==> src/rtl/vmem_arbiter.sv <==
// rtl/vmem_arbiter.sv - round-robin arbiter sharing one synchronous 32-bit RAM between display and CPU
module vmem_arbiter #(
  parameter int ADDR_W = 17
) (
  input  logic              clk,
  input  logic              rst,
  input  logic              d_valid,
  output logic              d_ready,
  input  logic [ADDR_W-1:0] d_addr,
  output logic [31:0]       d_rdata,
  input  logic              c_valid,
  output logic              c_ready,
  input  logic [ADDR_W-1:0] c_addr,
  input  logic [3:0]        c_wstrb,
  input  logic [31:0]       c_wdata,
  output logic [31:0]       c_rdata,
  output logic              mem_en,
  output logic [3:0]        mem_we,
  output logic [ADDR_W-3:0] mem_addr,
  output logic [31:0]       mem_wdata,
  input  logic [31:0]       mem_rdata
);

  typedef enum logic {IDLE, BUSY} state_t;

  state_t     state;
  logic       owner;
  logic       last;
  logic [1:0] shift;
  logic       pick_c;
  logic       pick_d;
  logic       win;
  logic       unused_c_lo;

  // CPU lane offset never matters: CPU sees whole words.
  assign unused_c_lo = ^c_addr[1:0];

  // On a tie the requester that did not hold the last grant wins.
  always_comb begin
    pick_c = c_valid && (!d_valid || !last);
    pick_d = d_valid && !pick_c;
    win    = (state == IDLE) && !rst && (pick_c || pick_d);
  end

  // Gating with rst keeps the RAM and the requesters quiet while reset is held.
  assign mem_en    = win;
  assign mem_we    = (win && pick_c) ? c_wstrb : 4'b0000;
  assign mem_addr  = pick_c ? c_addr[ADDR_W-1:2] : d_addr[ADDR_W-1:2];
  assign mem_wdata = c_wdata;

  assign d_ready = (state == BUSY) && !owner && !rst;
  assign c_ready = (state == BUSY) &&  owner && !rst;
  assign d_rdata = mem_rdata >> {shift, 3'b000};
  assign c_rdata = mem_rdata;

  always_ff @(posedge clk) begin
    if (rst) begin
      state <= IDLE;
      owner <= 1'b0;
      last  <= 1'b1;
      shift <= 2'b00;
    end else begin
      case (state)
        IDLE: begin
          if (pick_c || pick_d) begin
            owner <= pick_c;
            last  <= pick_c;
            shift <= d_addr[1:0];
            state <= BUSY;
          end
        end
        default: state <= IDLE;
      endcase
    end
  end

endmodule
==> config.mk <==
export PLATFORM = asap7
export DESIGN_NAME = vmem_arbiter
export DESIGN_NICKNAME = d
export VERILOG_FILES = /design/src/rtl/vmem_arbiter.sv
export SDC_FILE = /design/constraint.sdc
export NUM_CORES = 1
export LEC_CHECK = 0
export ABC_AREA = 1
export BUFFER_PORTS_ARGS = -buffer_cell BUFx2_ASAP7_75t_R
export CORE_ASPECT_RATIO = 2
export CORE_MARGIN = 1
export CORE_UTILIZATION = 36
export CORNER = BC
export DETAILED_ROUTE_END_ITERATION = 6
export MAX_ROUTING_LAYER = M5
export PLACE_DENSITY = 0.77
export SLEW_MARGIN = 20
export SYNTH_ARGS = -nofsm -noshare
export SYNTH_HDL_FRONTEND = slang
export SYNTH_SLANG_ARGS = --single-unit
==> constraint.sdc <==
# times in ps, capacitances in fF
create_clock -name clk -period 160 [get_ports clk]
set_input_delay 8 -clock clk [delete_from_list [all_inputs] [get_ports clk]]
set_output_delay 8 -clock clk [all_outputs]
set_load 3 [all_outputs]
==> metrics.json, run 1 <==
{
  "netlist_area": {"value": 26.4, "unit": "sq um"},
  "synthesis.nets": {"value": 390},
  "ys_async_sr_fraction": {"value": 0},
  "cp-end-kind": {"value": "primary output"},
  "wl_cell": {"value": 1.59, "unit": "microns"},
  "post-route-drc-count": {"value": 0},
  "postSynthAreaPerCell": {"value": 0.0930, "unit": "sq um"},
  "wl_m2": {"value": 217, "unit": "microns"},
  "cell_taking_the_most_area_after_synthesis": {"value": "BUFx2"},
  "min_path_type": {"value": "primary input to flip-flop"},
  "synth_flop_cell": {"value": "DFFHQNx1"},
  "total_cts_buffers": {"value": 3},
  "power.ir.vdd_worst": {"value": 2.91, "unit": "mV"},
  "io_pins": {"value": 224},
  "finalInstanceArea": {"value": 40.6, "unit": "sq um"},
  "final_cell_mix": {"value": "BUFx2 (123), NAND2x2 (44), BUFx3 (34)"},
  "dieHeight": {"value": 14.1, "unit": "microns"},
  "dpl_cell_area": {"value": 35.3, "unit": "sq um"},
  "htree_levels": {"value": 1},
  "worst_margin_pin_slew": {"value": 56.5, "unit": "ps"},
  "first_pass_grt_wire_length": {"value": 1160, "unit": "microns"},
  "timing.slew.headroom": {"value": 0.823},
  "finalWeightedCongestion": {"value": 0.592},
  "cts.path.max_buffers": {"value": 2},
  "synth-seq-area-share": {"value": 0.0552},
  "power_leakage": {"value": 28.7, "unit": "nW"},
  "drt_first_pass_iters": {"value": 3},
  "max_cap_violations": {"value": 0},
  "criticalPathCategory": {"value": "flip-flop to primary output"},
  "grt.overflow.total": {"value": 0},
  "antenna_left": {"value": 0},
  "ys.warnings.count": {"value": 1},
  "finalNonFillerCells": {"value": 477},
  "worstSkewPairLatency": {"value": 34, "unit": "ps"},
  "synth_cell_types": {"value": 18},
  "layout_commonest_cell": {"value": "BUFx2"},
  "timing.final.ws_setup": {"value": -16.6, "unit": "ps"},
  "period_share": {"value": 1.10},
  "m4_wirelength": {"value": 68, "unit": "microns"},
  "period_minus_slack": {"value": 177, "unit": "ps"},
  "fmaxAchievable": {"value": 5660, "unit": "MHz"},
  "report.final.slew_viol_count": {"value": 0},
  "p_per_cell_area": {"value": 15900, "unit": "nW/um^2"},
  "clk_root_buffer_cell": {"value": "BUFx4"},
  "clock-sinks": {"value": 5},
  "route.vias.total": {"value": 2548},
  "drive_gt1_frac": {"value": 0.666},
  "drt-initial-drc-count": {"value": 20},
  "violations_in_the_final_reports": {"value": "negative setup slack"},
  "final_net_count": {"value": 496},
  "hold_ws": {"value": 1.23, "unit": "ps"},
  "preCtsSetupSlack": {"value": 18.6, "unit": "ps"},
  "dr_wl_m3": {"value": 372, "unit": "microns"},
  "port_buffers": {"value": 157},
  "floorplan.die_area": {"value": 114, "unit": "sq um"},
  "most_area_consuming_cells_after_synthesis": {"value": "BUFx2 (20%), NAND2x1 (15%), NAND2x2 (12%)"},
  "numPlacedInstances": {"value": 456},
  "detail_route.wirelength": {"value": 757, "unit": "microns"},
  "setup_violations": {"value": 51},
  "rsz_0062_raised_after_global_routing": {"value": "true"},
  "tritoncts": {"value": "done"},
  "post-dp-hpwl": {"value": 596, "unit": "microns"},
  "grt_max_degree": {"value": 27},
  "initial_utilization": {"value": 0.371},
  "first_global_vias": {"value": 2652},
  "finalHoldViolCount": {"value": 0},
  "synth_top_area_share": {"value": 0.204},
  "global_route.usage.total": {"value": 0.101},
  "cells_after_synth": {"value": 284},
  "floorplan.core_area": {"value": 71.2, "unit": "sq um"},
  "fin_setup_tns": {"value": -526, "unit": "ps"},
  "required_time_of_the_worst_setup_path": {"value": 152, "unit": "ps"},
  "clock_skew": {"value": 0.653, "unit": "ps"},
  "critPathMaxFanout": {"value": 9},
  "synth-seq-cells": {"value": 5},
  "placementRows": {"value": 44},
  "area_delta_synth_final": {"value": 53.9, "unit": "%"},
  "outcome": {"value": "finished, violations left"},
  "vias_per_cell": {"value": 5.34},
  "clkTransAtPathRegs": {"value": 8, "unit": "ps"},
  "antennaDiodeCount": {"value": 0},
  "critical_path_arrival": {"value": 169, "unit": "ps"},
  "start_kind": {"value": "flip-flop"},
  "dieWidth": {"value": 8.06, "unit": "microns"}
}
## sequential cells by signal (all words and copies together), names as in the netlist
register,cells
state,1
owner,1
shift,2
last,1
## timing repair
action | 4_1_cts | 5_1_grt
gates cloned | 6 | 1
pin swaps | 29 | 19
endpoints found under the setup margin | 43 | 51
resized for setup | 62 | 30
setup buffers | 6 | 1
endpoints found under the hold margin | 4 | 0
hold buffers | 3 | 0
## power by group
part,internal [mW],leakage (nW),switching [mW]
clock network,0.0523,0.272,0.0202
logic,0.246,27.6,0.270
registers,0.0529,0.819,0.00429
## synth_stat cells (5+ instances only)
cell       n
OA21x2     7
INVx1     23
NAND2x1   45
AOI21x1   24
OAI21x1   13
NOR2x1    26
OR2x2      8
AND2x2    12
DFFHQNx1   5
AND3x1    17
NAND2x2   21
BUFx2     74
## worst paths after layout
| path | end | start | slack (ps) | depth (start not counted) |
|---|---|---|---|---|
| worst max register to register | owner | last | 31 | 6 |
| worst min-delay path | shift[1] | d_addr[1] | 1 | 4 |
| worst max-delay path | d_rdata[6] | shift[0] | -17 | 6 |
| worst min register to register | last | state | 49 | 2 |
## layout make-up
class                      count  area (sq um)
sequential                     5          1.47
fill                         402          30.6
inverter                      25          1.14
tap                           88          2.57
clock buffer                   4         0.379
multi-input combinational    174          19.1
timing repair buffer         181          16.0
## logic make-up (layout without fill, tap and decap cells)
family	count (synthesis)	count (layout)	share of synthesized area
AND/OR/NAND/NOR	129	129	0.474
buffers and inverters	105	210	0.275
AO/OA/AOI/OAI	45	45	0.196
flip-flops	5	5	0.0552
## worst max-delay path, cell delays in order, from the launching register on
cell and delay, ps:
DFFHQNx2 45, BUFx6f 19, BUFx12f 14, OR2x2 18, AOI21x1 10, NOR2x1 9
BUFx3 16
## through the flow
step           utilization  power, mW
4_1_cts              0.551      0.624
6_report             0.571      0.646
5_1_grt              0.571      0.669
3_5_place_dp         0.495      0.491
3_3_place_gp         0.495      0.488
2_1_floorplan            -      0.392
## layer usage
| layer | up-vias | global-route usage | share of wire |
|---|---|---|---|
| M4 | 147 | 0.0295 | 0.090 |
| M1 | 1019 | - | - |
| M7 | - | - | 0 |
| M2 | 1179 | 0.132 | 0.29 |
| M5 | 0 | 0.0504 | 0.13 |
| M3 | 203 | 0.168 | 0.49 |
| M6 | 0 | - | 0 |
Note: power is estimated with default switching activity, not from simulation.
==> run 2: changes to the inputs <==
Settings changed: SKIP_LAST_GASP set to 1, SLEW_MARGIN 20 to unset.
==> run 2 against run 1 <==
Effect of this change:
- the run still ends with negative setup slack unresolved
- count of clock-buffer cells in the layout did not move
- first-iteration DRC count did not move
- via count about the same
- flip-flop and latch count unchanged
- hold slack unchanged
- final cell count did not move
- clock power barely moved
- die area stayed put
- routed wire length decreased by 0.13%
- global-route usage about the same
- largest power group unchanged
==> metrics.json, run 2 (same netlist as run 1, synthesis figures left out) <==
{
  "regMostFlops": {"value": "shift", "change": "unchanged"},
  "criticalPathCategory": {"value": "flip-flop to primary output", "change": "unchanged"},
  "route.vias.total": {"value": 2546, "change": "was 2548"},
  "vias_per_cell": {"value": 5.34, "change": "about the same"},
  "p_per_cell_area": {"value": 15800, "unit": "nW/um^2", "change": "was 15900 nW/um^2"},
  "report.final.slew_viol_count": {"value": 0, "change": "unchanged"},
  "critPathMaxFanout": {"value": 9, "change": "unchanged"},
  "worst_margin_pin_slew": {"value": 56.5, "unit": "ps", "change": "unchanged"},
  "area_delta_synth_final": {"value": 53.1, "unit": "%", "change": "was 53.9%"},
  "post-route-drc-count": {"value": 0, "change": "unchanged"},
  "first_global_vias": {"value": 2651, "change": "was 2652"},
  "crit-reg2reg-launch": {"value": "last", "change": "unchanged"},
  "required_time_of_the_worst_setup_path": {"value": 152, "unit": "ps", "change": "about the same"},
  "timing.slew.headroom": {"value": 0.823, "change": "unchanged"},
  "list_of_cells_traversed_by_the_critical_path": {"value": "BUFx6f -> BUFx12f -> OR2x2 -> AOI21x1 -> NOR2x1 -> BUFx3", "change": "unchanged"},
  "finalCoreUtilization": {"value": 0.568, "change": "was 0.571"},
  "worst_r2r_endpoint": {"value": "owner", "change": "unchanged"},
  "reg2regPathDepth": {"value": 6, "change": "unchanged"},
  "clock-sinks": {"value": 5, "change": "unchanged"},
  "cts.path.max_buffers": {"value": 2, "change": "unchanged"},
  "num-fill-cells": {"value": 400, "change": "was 402"},
  "timing.final.ws_setup": {"value": -16.2, "unit": "ps", "change": "was -16.6 ps"},
  "start_kind": {"value": "flip-flop", "change": "unchanged"},
  "grt_max_degree": {"value": 27, "change": "unchanged"},
  "drive_gt1_frac": {"value": 0.666, "change": "unchanged"},
  "grt.overflow.total": {"value": 0, "change": "unchanged"},
  "power.ir.vdd_worst": {"value": 2.89, "unit": "mV", "change": "was 2.91 mV"},
  "preCtsSetupSlack": {"value": 18.6, "unit": "ps", "change": "unchanged"},
  "initial_utilization": {"value": 0.371, "change": "unchanged"},
  "io_pins": {"value": 224, "change": "unchanged"},
  "outcome": {"value": "finished, violations left", "change": "unchanged"},
  "post-dp-hpwl": {"value": 596, "unit": "microns", "change": "unchanged"},
  "max_stage_delay": {"value": 45, "unit": "ps", "change": "about the same"},
  "setup_violations": {"value": 51, "change": "unchanged"},
  "finalWeightedCongestion": {"value": 0.592, "change": "unchanged"},
  "cp-end-kind": {"value": "primary output", "change": "unchanged"},
  "clk_root_buffer_cell": {"value": "BUFx4", "change": "unchanged"},
  "floorplan.die_area": {"value": 114, "unit": "sq um", "change": "unchanged"},
  "finalHoldViolCount": {"value": 0, "change": "unchanged"},
  "antenna_left": {"value": 0, "change": "unchanged"},
  "power_leakage": {"value": 28.4, "unit": "nW", "change": "was 28.7 nW"},
  "holdPathEnd": {"value": "shift[1]", "change": "unchanged"},
  "port_buffers": {"value": 157, "change": "unchanged"},
  "final_net_count": {"value": 496, "change": "unchanged"},
  "dieWidth": {"value": 8.06, "unit": "microns", "change": "unchanged"},
  "tritoncts": {"value": "done", "change": "unchanged"},
  "htree_levels": {"value": 1, "change": "unchanged"},
  "drt-initial-drc-count": {"value": 20, "change": "unchanged"},
  "slowest_stage": {"value": "DFFHQNx2", "change": "unchanged"},
  "rsz_0062_raised_after_global_routing": {"value": "true", "change": "unchanged"},
  "layout_commonest_cell": {"value": "BUFx2", "change": "unchanged"},
  "dieHeight": {"value": 14.1, "unit": "microns", "change": "unchanged"},
  "total_cts_buffers": {"value": 3, "change": "unchanged"},
  "critical_path_arrival": {"value": 168, "unit": "ps", "change": "was 169 ps"},
  "fmaxAchievable": {"value": 5680, "unit": "MHz", "change": "was 5660 MHz"},
  "clock_skew": {"value": 0.653, "unit": "ps", "change": "unchanged"},
  "clkTransAtPathRegs": {"value": 8, "unit": "ps", "change": "about the same"},
  "first_pass_grt_wire_length": {"value": 1150, "unit": "microns", "change": "was 1160 microns"},
  "wl_cell": {"value": 1.58, "unit": "microns", "change": "was 1.59 microns"},
  "global_route.usage.total": {"value": 0.101, "change": "about the same"},
  "max_cap_violations": {"value": 0, "change": "unchanged"},
  "hold-path-cell-count": {"value": 4, "change": "unchanged"},
  "worstSkewPairLatency": {"value": 34, "unit": "ps", "change": "about the same"},
  "hold_path_startpoint": {"value": "d_addr[1]", "change": "unchanged"},
  "largest_register_ffs": {"value": 2, "change": "unchanged"},
  "placementRows": {"value": 44, "change": "unchanged"},
  "min_path_type": {"value": "primary input to flip-flop", "change": "unchanged"},
  "final_cell_mix": {"value": "BUFx2 (125), NAND2x2 (44), BUFx3 (33)", "change": "was BUFx2 (123), NAND2x2 (44), BUFx3 (34)"},
  "violations_in_the_final_reports": {"value": "negative setup slack", "change": "unchanged"},
  "period_share": {"value": 1.10, "change": "about the same"},
  "detail_route.wirelength": {"value": 756, "unit": "microns", "change": "was 757 microns"},
  "antennaDiodeCount": {"value": 0, "change": "unchanged"},
  "r2r_slack": {"value": 31, "unit": "ps", "change": "about the same"},
  "drt_first_pass_iters": {"value": 3, "change": "unchanged"},
  "floorplan.core_area": {"value": 71.2, "unit": "sq um", "change": "unchanged"},
  "period_minus_slack": {"value": 176, "unit": "ps", "change": "was 177 ps"}
}
run 2: final cells by class:
type                    instances  area (sq um)  area share
clock buffers                   4         0.379     0.00938
inverters                      25          1.14      0.0281
well taps                      88          2.57      0.0635
multi-input cells             174          19.1       0.472
repair buffers                181          15.8       0.391
flip-flops and latches          5          1.47      0.0364
run 2: worst max-delay path, delay by kind of cell, from the launching register on:
kind            cells  cell delay, ps
simple gates        2              27
flops               1              45
compound gates      1              10
buf+inv             3              49
run 2: worst max-delay path by stage:
stage,end,from,cells past startpoint,slack [ps]
floorplan,mem_addr[10],last,5,20
global placement,d_rdata[3],shift[0],5,20
detailed placement,d_rdata[6],shift[0],5,19
CTS,d_rdata[6],shift[0],6,-16
global route,d_rdata[6],shift[0],6,-22
finish,d_rdata[6],shift[0],6,-16
run 2: timing repair:
item                                    CTS  global route
resized for setup                        62            26
hold buffers                              3             0
endpoints found under the setup margin   43            51
pin swaps                                25            17
gates cloned                              6             1
setup buffers                             6             1
hold endpoints to repair                  4             0
run 2: per-layer routing:
metal	global-route usage	share of wire	routed length (microns)
M3	0.168	0.49	374
M2	0.131	0.29	216
M7	-	0	0
M5	0.0504	0.13	95
M4	0.0295	0.093	70
M6	-	0	0
run 2: where the power goes:
group          internal [mW]  switching (mW)
registers             0.0529         0.00428
clock network         0.0523          0.0202
logic                  0.242           0.269
run 2: per-stage QoR:
step	hold WS [ps]	total power, mW	std cells	cell area, sq um	setup TNS (ps)
2_1_floorplan	10.8	0.392	284	26.4	0
6_report	1.23	0.641	477	40.4	-533
5_1_grt	2.99	0.665	477	40.4	-782
3_3_place_gp	16.1	0.488	456	35.3	0
4_1_cts	1.13	0.624	475	39.2	-516
3_5_place_dp	16.1	0.491	456	35.3	0
==> run 3: changes to the inputs <==
Settings changed: ABC_AREA 1 to unset, CORE_UTILIZATION 36 to 35, PLACE_DENSITY 0.77 to 0.81.
==> run 3 against run 2 <==
Effect of this change:
- the flow still finishes with violations (negative setup slack)
- synthesized cell count is 18% lower
- combinational power is 16% lower
- sequential share of layout area is 0.78 points higher
- clock skew shrank 0.18 ps
- hold slack gained 0.74 ps
- clock power barely moved
- critical endpoint is now d_rdata[7]
- largest cell class is now buffers
==> metrics.json, run 3 <==
{
  "regMostFlops": {"value": "shift", "change": "unchanged"},
  "synth_cell_types": {"value": 24, "change": "was 18"},
  "worst_margin_pin_slew": {"value": 43.9, "unit": "ps", "change": "was 56.5 ps"},
  "max_cap_violations": {"value": 0, "change": "unchanged"},
  "start_kind": {"value": "flip-flop", "change": "unchanged"},
  "finalHoldViolCount": {"value": 0, "change": "unchanged"},
  "clkTransAtPathRegs": {"value": 8, "unit": "ps", "change": "about the same"},
  "path_delay_family": {"value": "buffers and inverters", "change": "unchanged"},
  "timing.slew.headroom": {"value": 0.863, "change": "was 0.823"},
  "floorplan.core_area": {"value": 61.6, "unit": "sq um", "change": "was 71.2 sq um"},
  "netlist_area": {"value": 22.2, "unit": "sq um", "change": "was 26.4 sq um"},
  "wl_cell": {"value": 1.68, "unit": "microns", "change": "was 1.58 microns"},
  "wl_m2": {"value": 219, "unit": "microns", "change": "was 216 microns"},
  "p_per_cell_area": {"value": 16600, "unit": "nW/um^2", "change": "was 15800 nW/um^2"},
  "fin_setup_tns": {"value": -479, "unit": "ps", "change": "was -533 ps"},
  "ys.warnings.count": {"value": 1, "change": "unchanged"},
  "synth_top_area_share": {"value": 0.223, "change": "was 0.204"},
  "grt.overflow.total": {"value": 0, "change": "unchanged"},
  "drive_gt1_frac": {"value": 0.760, "change": "was 0.666"},
  "cells_after_synth": {"value": 234, "change": "was 284"},
  "final_net_count": {"value": 444, "change": "was 496"},
  "finalWeightedCongestion": {"value": 0.592, "change": "unchanged"},
  "setup_violations": {"value": 46, "change": "was 51"},
  "fmaxAchievable": {"value": 5480, "unit": "MHz", "change": "was 5680 MHz"},
  "critical_path_buf_inv_count": {"value": 3, "change": "unchanged"},
  "drt-initial-drc-count": {"value": 33, "change": "was 20"},
  "io_pins": {"value": 224, "change": "unchanged"},
  "required_time_of_the_worst_setup_path": {"value": 152, "unit": "ps", "change": "about the same"},
  "synthesis.nets": {"value": 340, "change": "was 390"},
  "clock-sinks": {"value": 5, "change": "unchanged"},
  "largest_register_ffs": {"value": 2, "change": "unchanged"},
  "critPathMaxFanout": {"value": 16, "change": "was 9"},
  "ys_async_sr_fraction": {"value": 0, "change": "unchanged"},
  "preCtsSetupSlack": {"value": 4.50, "unit": "ps", "change": "was 18.6 ps"},
  "post-route-drc-count": {"value": 0, "change": "unchanged"},
  "num-fill-cells": {"value": 333, "change": "was 400"},
  "synth.top_cells.by_count": {"value": "BUFx2 (68), AND2x2 (33), AO21x1 (28), OA211x2 (22)", "change": "was BUFx2 (74), NAND2x1 (45), NOR2x1 (26), AOI21x1 (24), INVx1 (23)"},
  "clock_skew": {"value": 0.473, "unit": "ps", "change": "was 0.653 ps"},
  "min_path_type": {"value": "primary input to flip-flop", "change": "unchanged"},
  "drt_first_pass_iters": {"value": 3, "change": "unchanged"},
  "slowest_stage": {"value": "DFFHQNx2", "change": "unchanged"},
  "global_route.usage.total": {"value": 0.104, "change": "was 0.101"},
  "synth-seq-area-share": {"value": 0.0656, "change": "was 0.0552"},
  "cell_taking_the_most_area_after_synthesis": {"value": "BUFx2", "change": "unchanged"},
  "most_area_consuming_cells_after_synthesis": {"value": "BUFx2 (22%), AND2x2 (13%), OA211x2 (12%)", "change": "was BUFx2 (20%), NAND2x1 (15%), NAND2x2 (12%)"},
  "post-layout-total-power": {"value": 560, "unit": "uW", "change": "was 641 uW"},
  "antennaDiodeCount": {"value": 0, "change": "unchanged"},
  "route.vias.total": {"value": 2393, "change": "was 2546"},
  "outcome": {"value": "finished, violations left", "change": "unchanged"},
  "post-dp-hpwl": {"value": 585, "unit": "microns", "change": "was 596 microns"},
  "tritoncts": {"value": "done", "change": "unchanged"},
  "m4_wirelength": {"value": 82, "unit": "microns", "change": "was 70 microns"},
  "vias_per_cell": {"value": 5.71, "change": "was 5.34"},
  "htree_levels": {"value": 1, "change": "unchanged"},
  "synth.most_common_cell": {"value": "BUFx2", "change": "unchanged"},
  "layout_commonest_cell": {"value": "BUFx2", "change": "unchanged"},
  "first_global_vias": {"value": 2398, "change": "was 2651"},
  "postSynthAreaPerCell": {"value": 0.0950, "unit": "sq um", "change": "was 0.0930 sq um"},
  "max_stage_delay": {"value": 47, "unit": "ps", "change": "was 45 ps"},
  "synth-seq-cells": {"value": 5, "change": "unchanged"},
  "final_cell_mix": {"value": "BUFx2 (131), BUFx3 (39), AND2x2 (28), AO21x1 (28), OA211x2 (22)", "change": "was BUFx2 (125), NAND2x2 (44), BUFx3 (33)"},
  "power_leakage": {"value": 22.3, "unit": "nW", "change": "was 28.4 nW"},
  "worstSkewPairLatency": {"value": 33, "unit": "ps", "change": "was 34 ps"},
  "criticalPathCategory": {"value": "flip-flop to primary output", "change": "unchanged"},
  "dr_wl_m3": {"value": 347, "unit": "microns", "change": "was 374 microns"},
  "power.ir.vdd_worst": {"value": 6.62, "unit": "mV", "change": "was 2.89 mV"},
  "list_of_cells_traversed_by_the_critical_path": {"value": "BUFx6f -> INVx6 -> AO211x2 -> OA21x2 -> BUFx2", "change": "was BUFx6f -> BUFx12f -> OR2x2 -> AOI21x1 -> NOR2x1 -> BUFx3"},
  "cts.path.max_buffers": {"value": 2, "change": "unchanged"},
  "total_cts_buffers": {"value": 3, "change": "unchanged"},
  "period_minus_slack": {"value": 182, "unit": "ps", "change": "was 176 ps"},
  "antenna_left": {"value": 0, "change": "unchanged"},
  "port_buffers": {"value": 157, "change": "unchanged"},
  "synth_flop_cell": {"value": "DFFHQNx1", "change": "unchanged"},
  "dieWidth": {"value": 7.64, "unit": "microns", "change": "was 8.06 microns"},
  "dieHeight": {"value": 13.3, "unit": "microns", "change": "was 14.1 microns"},
  "floorplan.die_area": {"value": 101, "unit": "sq um", "change": "was 114 sq um"},
  "grt_max_degree": {"value": 19, "change": "was 27"},
  "period_share": {"value": 1.14, "change": "was 1.10"},
  "initial_utilization": {"value": 0.361, "change": "was 0.371"},
  "timing.final.ws_setup": {"value": -22.4, "unit": "ps", "change": "was -16.2 ps"},
  "cp-end-kind": {"value": "primary output", "change": "unchanged"},
  "rsz_0062_raised_after_global_routing": {"value": "true", "change": "unchanged"},
  "report.final.slew_viol_count": {"value": 0, "change": "unchanged"},
  "critical_path_arrival": {"value": 174, "unit": "ps", "change": "was 168 ps"},
  "detail_route.wirelength": {"value": 703, "unit": "microns", "change": "was 756 microns"},
  "clk_root_buffer_cell": {"value": "BUFx4", "change": "unchanged"},
  "first_pass_grt_wire_length": {"value": 1100, "unit": "microns", "change": "was 1150 microns"},
  "placementRows": {"value": 41, "change": "was 44"},
  "violations_in_the_final_reports": {"value": "negative setup slack", "change": "unchanged"},
  "area_delta_synth_final": {"value": 51.4, "unit": "%", "change": "was 53.1%"}
}
run 3: cell count changes after synthesis, moves of 7 or more:
cell     before  now
NAND2x1      45    7
AO21x1        0   28
NOR2x1       26    3
OA211x2       0   22
AND2x2       12   33
NAND2x2      21    0
AOI21x1      24    8
INVx1        23    8
AND3x1       17    9
OAI21x1      13    6
OR2x2         8    1
run 3: layer usage:
metal / global-route usage / up-vias / share of wire
M7: - / - / 0
M6: - / 0 / 0
M5: 0.0331 / 0 / 0.077
M4: 0.0335 / 136 / 0.12
M3: 0.178 / 189 / 0.49
M2: 0.140 / 1132 / 0.31
M1: - / 936 / -
run 3: power by group:
| group | internal [mW] | switching [mW] |
|---|---|---|
| logic | 0.227 | 0.202 |
| clock network | 0.0523 | 0.0200 |
| registers | 0.0530 | 0.00482 |
run 3: stage by stage:
stage / cells / cell area, sq um / hold slack, ps / utilization
detailed placement: 401 / 30.8 / 16.1 / 0.501
floorplan: 234 / 22.2 / 19.1 / -
finish: 419 / 33.7 / 1.97 / 0.547
CTS: 421 / 33.5 / 2.55 / 0.545
global route: 419 / 33.7 / 3.37 / 0.547
global placement: 401 / 30.8 / 16.1 / 0.501
run 3: path summary, 6_finish.rpt:
check / start / slack [ps] / depth (start not counted) / to
worst max register to register: shift[0] / 41 / 4 / shift[0]
worst min-delay path: rst / 2 / 3 / state
worst max-delay path: shift[1] / -22 / 5 / d_rdata[7]
worst min register to register: owner / 55 / 2 / owner
run 3: cells by family (layout without fill, tap and decap cells):
family / count (synthesis) / after routing / synth area share
compound gates: 77 / 77 / 0.388
buf+inv: 92 / 195 / 0.307
simple gates: 60 / 60 / 0.240
flops: 5 / 5 / 0.0656
run 3: cell type report:
class,count,area (sq um),share of cell area
timing repair buffer,180,14.6,0.433
clock buffer,4,0.379,0.0113
inverter,11,0.598,0.0178
multi-input combinational,137,14.2,0.423
sequential,5,1.49,0.0442
tap,82,2.39,0.0710
run 3: timing repair:
item                                    CTS  global route
endpoints found under the hold margin     4             0
gates resized for setup                  45             8
setup buffers                             8             0
endpoints found under the setup margin   47            51
pin swaps                                 5             7
hold buffers                              3             0
gates cloned                              5             0
run 3: tightest hold or removal path, delay by kind of cell:
kind / cells / cell delay, ps
buffers and inverters: 2 / 28
and+or+nand+nor: 1 / 10
